File: src/rtl/hp_fifo_n_if.sv
// Host/parasite data FIFO bus bundle: host write strobe, parasite read strobe,
// mode/flush controls and the FIFO status returned to both sides.
interface hp_fifo_n_if #(
  parameter int WIDTH = 8,
  parameter int DEPTH = 4
);
  localparam int LW = $clog2(DEPTH + 1);

  logic             h_selectData;
  logic             h_we_b;
  logic [WIDTH-1:0] h_data;
  logic             p_selectData;
  logic             p_rdnw;
  logic             one_byte_mode;
  logic             flush;
  logic [WIDTH-1:0] p_data;
  logic             p_data_available;
  logic             p_burst_available;
  logic             h_full;
  logic [LW-1:0]    level;
  logic             h_overflow;
  logic             p_underflow;

  modport master (
    output h_selectData, h_we_b, h_data, p_selectData, p_rdnw,
           one_byte_mode, flush,
    input  p_data, p_data_available, p_burst_available, h_full, level,
           h_overflow, p_underflow
  );

  modport slave (
    input  h_selectData, h_we_b, h_data, p_selectData, p_rdnw,
           one_byte_mode, flush,
    output p_data, p_data_available, p_burst_available, h_full, level,
           h_overflow, p_underflow
  );
endinterface

File: src/rtl/hp_fifo_n.sv
// Parametrised host-to-parasite Tube data FIFO with burst-mode flag hysteresis,
// one-byte latch mode, flush, fill level and sticky overflow/underflow flags.
module hp_fifo_n #(
  parameter int WIDTH = 8,
  parameter int DEPTH = 4,
  parameter int BURST = 2
) (
  input  logic        phi2,
  input  logic        rst,
  hp_fifo_n_if.slave  bus
);
  localparam int PW = $clog2(DEPTH);
  localparam int LW = $clog2(DEPTH + 1);
  localparam logic [LW-1:0] DEPTH_L  = LW'(DEPTH);
  localparam logic [LW-1:0] BURST_L  = LW'(BURST);
  localparam logic [PW-1:0] LAST_PTR = PW'(DEPTH - 1);

  logic [WIDTH-1:0] mem [DEPTH];
  logic [PW-1:0]    wr_ptr, rd_ptr, wr_prev;
  logic [LW-1:0]    count, count_next;
  logic             avail_q, full_q, overflow_q, underflow_q;
  logic             wr_req, rd_req, push, pop, overwrite;
  logic             not_empty, data_avail, full;

  always_comb begin
    wr_req     = bus.h_selectData & ~bus.h_we_b;
    rd_req     = bus.p_selectData & bus.p_rdnw;
    not_empty  = (count != '0);
    data_avail = bus.one_byte_mode ? not_empty : avail_q;
    full       = bus.one_byte_mode ? not_empty : full_q;
    push       = wr_req & ~full;
    // In one-byte mode a blocked write replaces the newest entry instead of overflowing.
    overwrite  = wr_req & bus.one_byte_mode & not_empty;
    pop        = rd_req & data_avail;
    wr_prev    = (wr_ptr == '0) ? LAST_PTR : wr_ptr - PW'(1);
    count_next = count;
    if (push && !pop)
      count_next = count + LW'(1);
    else if (pop && !push)
      count_next = count - LW'(1);
  end

  always_ff @(posedge phi2 or posedge rst) begin
    if (rst) begin
      mem         <= '{default: '0};
      wr_ptr      <= '0;
      rd_ptr      <= '0;
      count       <= '0;
      avail_q     <= 1'b0;
      full_q      <= 1'b0;
      overflow_q  <= 1'b0;
      underflow_q <= 1'b0;
    end else if (bus.flush) begin
      mem         <= '{default: '0};
      wr_ptr      <= '0;
      rd_ptr      <= '0;
      count       <= '0;
      avail_q     <= 1'b0;
      full_q      <= 1'b0;
      overflow_q  <= 1'b0;
      underflow_q <= 1'b0;
    end else begin
      if (push) begin
        mem[wr_ptr] <= bus.h_data;
        wr_ptr      <= (wr_ptr == LAST_PTR) ? '0 : wr_ptr + PW'(1);
      end else if (overwrite) begin
        mem[wr_prev] <= bus.h_data;
      end
      if (pop)
        rd_ptr <= (rd_ptr == LAST_PTR) ? '0 : rd_ptr + PW'(1);
      count <= count_next;
      // Burst flags hold until drained; tracked in both modes for seamless switching.
      if (count_next >= BURST_L)
        avail_q <= 1'b1;
      else if (count_next == '0)
        avail_q <= 1'b0;
      if (count_next == DEPTH_L)
        full_q <= 1'b1;
      else if (count_next == '0)
        full_q <= 1'b0;
      if (wr_req && !push && !overwrite)
        overflow_q <= 1'b1;
      if (rd_req && !data_avail)
        underflow_q <= 1'b1;
    end
  end

  assign bus.p_data            = mem[rd_ptr];
  assign bus.p_data_available  = data_avail;
  assign bus.h_full            = full;
  assign bus.p_burst_available = ~bus.one_byte_mode & (count >= BURST_L);
  assign bus.level             = count;
  assign bus.h_overflow        = overflow_q;
  assign bus.p_underflow       = underflow_q;
endmodule

File: src/flat_wrapper.sv
// flat-port wrapper written by rule: the top's interface ports become plain ports
module hp_fifo_n_flat 
#(
  parameter int WIDTH = 8,
  parameter int DEPTH = 4,
  parameter int BURST = 2
)
  (phi2, rst, bus_h_selectData, bus_h_we_b, bus_h_data, bus_p_selectData, bus_p_rdnw, bus_one_byte_mode, bus_flush, bus_p_data, bus_p_data_available, bus_p_burst_available, bus_h_full, bus_level, bus_h_overflow, bus_p_underflow);
  hp_fifo_n_if #(.WIDTH(WIDTH), .DEPTH(DEPTH)) bus_i ();
  input  logic phi2;
  input  logic rst;
  input wire logic [$bits(bus_i.h_selectData)-1:0] bus_h_selectData;
  input wire logic [$bits(bus_i.h_we_b)-1:0] bus_h_we_b;
  input wire logic [$bits(bus_i.h_data)-1:0] bus_h_data;
  input wire logic [$bits(bus_i.p_selectData)-1:0] bus_p_selectData;
  input wire logic [$bits(bus_i.p_rdnw)-1:0] bus_p_rdnw;
  input wire logic [$bits(bus_i.one_byte_mode)-1:0] bus_one_byte_mode;
  input wire logic [$bits(bus_i.flush)-1:0] bus_flush;
  output wire logic [$bits(bus_i.p_data)-1:0] bus_p_data;
  output wire logic [$bits(bus_i.p_data_available)-1:0] bus_p_data_available;
  output wire logic [$bits(bus_i.p_burst_available)-1:0] bus_p_burst_available;
  output wire logic [$bits(bus_i.h_full)-1:0] bus_h_full;
  output wire logic [$bits(bus_i.level)-1:0] bus_level;
  output wire logic [$bits(bus_i.h_overflow)-1:0] bus_h_overflow;
  output wire logic [$bits(bus_i.p_underflow)-1:0] bus_p_underflow;
  assign bus_i.h_selectData = bus_h_selectData;
  assign bus_i.h_we_b = bus_h_we_b;
  assign bus_i.h_data = bus_h_data;
  assign bus_i.p_selectData = bus_p_selectData;
  assign bus_i.p_rdnw = bus_p_rdnw;
  assign bus_i.one_byte_mode = bus_one_byte_mode;
  assign bus_i.flush = bus_flush;
  assign bus_p_data = bus_i.p_data;
  assign bus_p_data_available = bus_i.p_data_available;
  assign bus_p_burst_available = bus_i.p_burst_available;
  assign bus_h_full = bus_i.h_full;
  assign bus_level = bus_i.level;
  assign bus_h_overflow = bus_i.h_overflow;
  assign bus_p_underflow = bus_i.p_underflow;
  hp_fifo_n #(.WIDTH(WIDTH), .DEPTH(DEPTH), .BURST(BURST)) u_core (.phi2(phi2), .rst(rst), .bus(bus_i));
endmodule
File: config.mk
export PLATFORM = asap7
export DESIGN_NAME = hp_fifo_n_flat
export DESIGN_NICKNAME = d
export VERILOG_FILES = /design/src/rtl/hp_fifo_n_if.sv /design/src/rtl/hp_fifo_n.sv /design/src/flat_wrapper.sv
export SDC_FILE = /design/constraint.sdc
export NUM_CORES = 1
export LEC_CHECK = 0
export BUFFER_PORTS_ARGS = -buffer_cell BUFx4_ASAP7_75t_R
export CAP_MARGIN = 10
export CORE_ASPECT_RATIO = 0.75
export CORE_MARGIN = 1
export CORE_UTILIZATION = 50
export CORNER = BC
export CTS_BUF_LIST = BUFx16f_ASAP7_75t_R
export DETAILED_ROUTE_END_ITERATION = 8
export MAX_ROUTING_LAYER = M5
export PLACE_DENSITY = 0.71
export SYNTH_ARGS = -nofsm -noshare
export SYNTH_HDL_FRONTEND = slang
export SYNTH_SLANG_ARGS = --single-unit
File: constraint.sdc
# times in ps, capacitances in fF
create_clock -name phi2 -period 560 [get_ports phi2]
set_input_delay 56 -clock phi2 [delete_from_list [all_inputs] [get_ports phi2]]
set_output_delay 56 -clock phi2 [all_outputs]
set_load 2 [all_outputs]
==> results.yml, run 1 <==
synth:
  yosysWarnings: 1
  synth_cells: 236
  syn_area_sq_um: 33.48
  ys_ff_latch: 43
  yosysSeqAreaShare: 0.4869
  yosys.area.top_type_share: 0.4869
  synth_area_leaders: "DFFASRHQNx1 (49%), AO22x1 (6.3%), AO32x1 (5.9%), INVx1 (5.6%), AO21x1 (4.7%)"
  synthTopCellsByCount: "DFFASRHQNx1 (43), INVx1 (43), AO21x1 (18)"
  synthArstFlopShare: 1.000
  ys_types: 31
  synth_top_cell_by_area: "DFFASRHQNx1"
  avgSynthCellArea_sq_um: 0.1418
  synth_ff_type: "DFFASRHQNx1"
placement:
  numPlacedInstances: 349
  gp_congestion: 0.5831
  place_area_sq_um: 39.13
  numPortBuffers: 31
  place_hpwl_um: 485.9
  dpl_worst_slack_ps: 294.5
global_route:
  grtUsageTotal: 0.1053
  grt_max_degree: 44
  first_global_vias: 2112
  grt.overflow.total: 0
  grt_pass1_wl_um: 1050
floorplan:
  dieArea_sq_um: 104.0
  ios: 32
  start_util: 0.5278
  core_sq_um: 63.42
  rows: 25
  die_h_um: 9.086
  die_w_um: 11.45
clock_network:
  tritoncts: "done"
  hold_buffers: 0
  cts_resized: 0
  path_clk_slew_ps: 10
  cts_buffers: 5
  cts.root.buffer_cell: "BUFx16f"
  clk_path_buf_depth: 2
  clock_latency_ps: 33
  htree_num_levels: 2
  cts.sinks: 43
  postCtsSetupBuffers: 0
drt:
  ant_nets: 0
  wl_m2_um: 282
  num_vias: 2456
  vias_per_cell: 6.880
  wl_m4_um: 77
  dr.pass1.iters: 3
  highest_layer: "M5"
  dr_wl_m3_um: 286
  post_drt_wl_per_cell_um: 1.882
  drc_errors: 0
  routed_wirelength_um: 672
  drt_iter0_drc: 57
power_and_ir_drop:
  p_comb_frac: 0.192
  power.leakage_nw: 19.61
  power_density_mw_per_mm2: 6467
  switching_share: 0.3128
  internal_power_w: 0.0001820
  netSwitchingPower_w: 0.00008288
  clkPwrFrac: 0.505
  ir_drop_mv: 2.303
  seqPwrFrac: 0.303
finish:
  design_area_sq_um: 40.97
  final_util: 0.6460
  fin_nets: 322
  drive_gt1_frac: 0.2410
  instances_no_fill: 357
  multiInputGateArea_sq_um: 14.16
  area_delta_synth_final_pct: 22.39
  fillers: 341
  seq_area_sq_um: 16.30
  num_antenna_cells: 0
timing:
  fmax_mhz: 3273
  setup_violations: 0
  fin_ws_ps: 254.4
  finClkSkew_ps: 2.689
  fin_setup_tns_ps: 0
  timing.final.crit_share: 0.5457
  post-route-min-period_ps: 305.6
  worst_slew_pin_slew_ps: 210.5
  relSlewSlack: 0.3422
  rsz0062_at_grt: "false"
  drv_slew: 0
  hold_viol_final: 0
setup_path:
  cp-start-kind: "register"
  arrival_ps: 250
  cp-end-kind: "output port"
  worstPathRequired_ps: 504
  path_class: "reg2out"
  cp_max_fo: 33
min_path:
  hold_class: "in2reg"
status:
  status: "finished clean"
run:
  drv_cap: 0
metal layers:
metal,up-vias,track usage
M1,911,-
M2,1357,0.2114
M3,158,0.1372
M4,30,0.02198
M5,0,0.02747
M6,0,-
M7,-,-
per-stage QoR:
| step | hold WS [ps] | power, W |
|---|---|---|
| after floorplan | 45.27 | 0.0001182 |
| after global placement | 45.99 | 0.0001318 |
| after detailed placement | 46.28 | 0.0001321 |
| after CTS | 41.32 | 0.0002651 |
| after global routing | 43.35 | 0.0002710 |
| final | 41.81 | 0.0002649 |
cells in the final DEF (no fill, tap or decap), drive strengths merged:
cell type / Yosys / routed
AND2: 4 / 4
AND3: 7 / 7
AND4: 3 / 3
AO21: 19 / 19
AO211: 1 / 1
AO22: 16 / 16
AO221: 1 / 1
AO32: 17 / 17
AOI21: 5 / 5
BUF: 11 / 37
DFFASRHQN: 43 / 43
INV: 46 / 49
NAND2: 15 / 15
NOR2: 16 / 16
OA21: 8 / 8
OA211: 9 / 9
OAI21: 1 / 1
OR2: 1 / 1
OR3: 6 / 6
OR4: 2 / 2
OR5: 1 / 1
TIEHI: 1 / 43
XNOR2: 3 / 3
sequential cells by signal, summed over array words and instances (netlist names):
signal,cells
u_core.mem,32
u_core.bus.level,3
u_core.rd_ptr,2
u_core.wr_ptr,2
u_core.avail_q,1
u_core.bus.h_overflow,1
u_core.bus.p_underflow,1
u_core.full_q,1
power by group through the flow:
stage	combinational (W)	sequential, W	clock, W
6_report	0.0000509	0.0000802	0.000134
5_1_grt	0.0000533	0.0000805	0.000137
4_1_cts	0.0000508	0.0000803	0.000134
3_5_place_dp	0.0000506	0.0000815	0
3_3_place_gp	0.0000505	0.0000813	0
2_1_floorplan	0.0000397	0.0000785	0
path summary, 6_finish.rpt:
| kind | endpoint | startpoint | cells past startpoint | slack (ps) |
|---|---|---|---|---|
| min in group asynchronous | u_core.bus.p_underflow$_DFFE_PP0P_ | rst | 3 | 55 |
| max | bus_p_data[3] | u_core.rd_ptr[1]$_DFFE_PP0P_ | 3 | 254 |
| min reg2reg | u_core.mem[30]$_DFFE_PP0P_ | u_core.mem[30]$_DFFE_PP0P_ | 2 | 47 |
| max reg2reg | u_core.mem[27]$_DFFE_PP0P_ | u_core.bus.level[0]$_DFF_PP0_ | 7 | 314 |
| min | u_core.wr_ptr[0]$_DFFE_PP0P_ | bus_flush | 2 | 42 |
| max in group asynchronous | u_core.bus.level[2]$_DFF_PP0_ | rst | 3 | 476 |
kinds of logic after synthesis:
family,count (synthesis),synth area share
AOI/OAI and AO/OA,77,0.2605
xor gates and xnor gates,3,0.01437
buffers and inverters,57,0.08885
DFF,43,0.4869
other,1,0.001307
and+or+nand+nor,55,0.1481
cell type report:
cell class | count | area share
clock inverter | 3 | 0.005694
tie | 43 | 0.04591
timing repair buffer | 32 | 0.07936
multi-input combinational | 135 | 0.3456
tap | 50 | 0.03559
sequential | 43 | 0.3979
clock buffer | 5 | 0.03915
inverter | 46 | 0.05089
worst max-delay path, stage by stage (launching register included):
cell and delay (ps):
DFFASRHQNx1 114, OA211x2 54, AO21x1 17, BUFx4 20
(Power assumes the default switching activity.)
==> inputs of run 2 (changes only) <==
Settings changed: PLACE_DENSITY 0.71 to 0.74.
Clock period 560 ps to 260 ps, I/O delays scaled along.
==> results.yml, run 2 (same netlist as run 1, synthesis figures left out) <==
status:
  status: "finished clean"
clock_network:
  path_clk_slew_ps: 9
  cts_buffers: 5
  clock_latency_ps: 32
  tritoncts: "done"
  htree_num_levels: 2
  hold_buffers: 0
  cts.root.buffer_cell: "BUFx16f"
  postCtsSetupBuffers: 0
  clk_path_buf_depth: 2
  cts.sinks: 43
  cts_resized: 0
power_and_ir_drop:
  power_density_mw_per_mm2: 13600
  power.leakage_nw: 20.17
  ir_drop_mv: 6.540
floorplan:
  rows: 25
  die_w_um: 11.45
  ios: 32
  start_util: 0.5278
  core_sq_um: 63.42
  die_h_um: 9.086
  dieArea_sq_um: 104.0
timing:
  post-route-min-period_ps: 226.8
  timing.final.crit_share: 0.8723
  fin_ws_ps: 33.19
  drv_slew: 0
  fmax_mhz: 4409
  rsz0062_at_grt: "false"
  relSlewSlack: 0.6613
  hold_viol_final: 0
  worst_slew_pin_slew_ps: 108.4
  finClkSkew_ps: 2.342
  fin_setup_tns_ps: 0
  setup_violations: 0
finish:
  mostFrequentLayoutCells: "INVx1 (44), DFFASRHQNx1 (43), TIEHIx1 (43)"
  multiInputGateArea_sq_um: 14.16
  fin_nets: 327
  largest_reg_flops: 32
  drive_gt1_frac: 0.2500
  top_register: "u_core.mem"
  num_antenna_cells: 0
  seq_area_sq_um: 16.30
  fillers: 353
  area_delta_synth_final_pct: 23.47
  layout.cells.most_common: "INVx1"
min_path:
  holdCritStartpoint: "bus_flush"
  min_delay_path_depth: 2
  holdPathEnd: "u_core.wr_ptr[0]$_DFFE_PP0P_"
  hold_class: "in2reg"
drt:
  wl_m2_um: 255
  dr_wl_m3_um: 295
  drc_errors: 0
  num_vias: 2486
  ant_nets: 0
  dr.pass1.iters: 4
  routed_wirelength_um: 670
  vias_per_cell: 6.867
  post_drt_wl_per_cell_um: 1.851
  drt_iter0_drc: 46
  wl_m4_um: 95
placement:
  gp_congestion: 0.6018
  place_hpwl_um: 483.1
  dpl_worst_slack_ps: 38.98
  numPortBuffers: 31
setup_path:
  crit_chain: "AND4x2 -> AO21x2 -> INVx4 -> OR3x2 -> OA21x2 -> NOR2x1 -> AO32x1"
  crit_slowest_cell: "DFFASRHQNx1"
  critPathLaunch: "u_core.bus.level[2]$_DFF_PP0_"
  rrSetupSlack_ps: 33
  arrival_ps: 243
  cp_max_fo: 16
  cp_slowest_stage_delay_ps: 47
  cp-start-kind: "register"
  r2r_start: "u_core.bus.level[2]$_DFF_PP0_"
  critPathTopFamily: "simple AND/OR/NAND/NOR gates"
  reg2reg_to: "u_core.mem[10]$_DFFE_PP0P_"
  path_buf_inv: 1
  worstPathRequired_ps: 277
  path_class: "reg2reg"
  reg2reg_depth: 7
  cp-end-kind: "register"
global_route:
  grt_pass1_wl_um: 1096
  grtUsageTotal: 0.1087
  grt.overflow.total: 0
  first_global_vias: 2257
  grt_max_degree: 44
run:
  drv_cap: 0
## run 2: cell types whose count changed in the layout (fill, tap and decap cells not counted), sizes merged
cell / delta
BUF: +5
## run 2: worst max-delay path by stage
stage | to | cells past startpoint
finish | u_core.mem[10]$_DFFE_PP0P_ | 7
global route | u_core.mem[25]$_DFFE_PP0P_ | 7
CTS | u_core.mem[10]$_DFFE_PP0P_ | 7
detailed placement | u_core.mem[13]$_DFFE_PP0P_ | 7
global placement | u_core.mem[28]$_DFFE_PP0P_ | 7
floorplan | u_core.mem[24]$_DFFE_PP0P_ | 8
## run 2: through the flow
stage / area [sq um] / power (W) / utilization / hold slack [ps] / instances
floorplan: 35.31 / 0.0002545 / - / 27.95 / 278
global placement: 39.57 / 0.0002874 / 0.6239 / 45.11 / 354
detailed placement: 39.57 / 0.0002876 / 0.6239 / 45.28 / 354
CTS: 41.33 / 0.0005627 / 0.6517 / 11.36 / 362
global route: 41.33 / 0.0005771 / 0.6517 / 12.05 / 362
finish: 41.33 / 0.0005621 / 0.6517 / 11.84 / 362
## run 2: report_power, final
group	switching, W	internal, W	leakage [nW]
sequential	0.00000839	0.000159	4.34
combinational	0.0000634	0.0000544	14.1
clock	0.0000983	0.000178	1.71
total	0.000170	0.000392	20.2
## run 2: per-layer routing
layer  part of all wire  GRT usage
M7                    0          -
M6                    0          -
M5                0.036    0.02451
M4                 0.14    0.02918
M3                 0.44     0.1482
M2                 0.38     0.2081
## run 2: cell type report
class                      instances  share of cell area
sequential                        43              0.3944
multi-input combinational        135              0.3425
timing repair buffer              37             0.08924
inverter                          46             0.05044
tie                               43             0.04550
clock buffer                       5             0.03880
tap                               50             0.03527
clock inverter                     3            0.003880
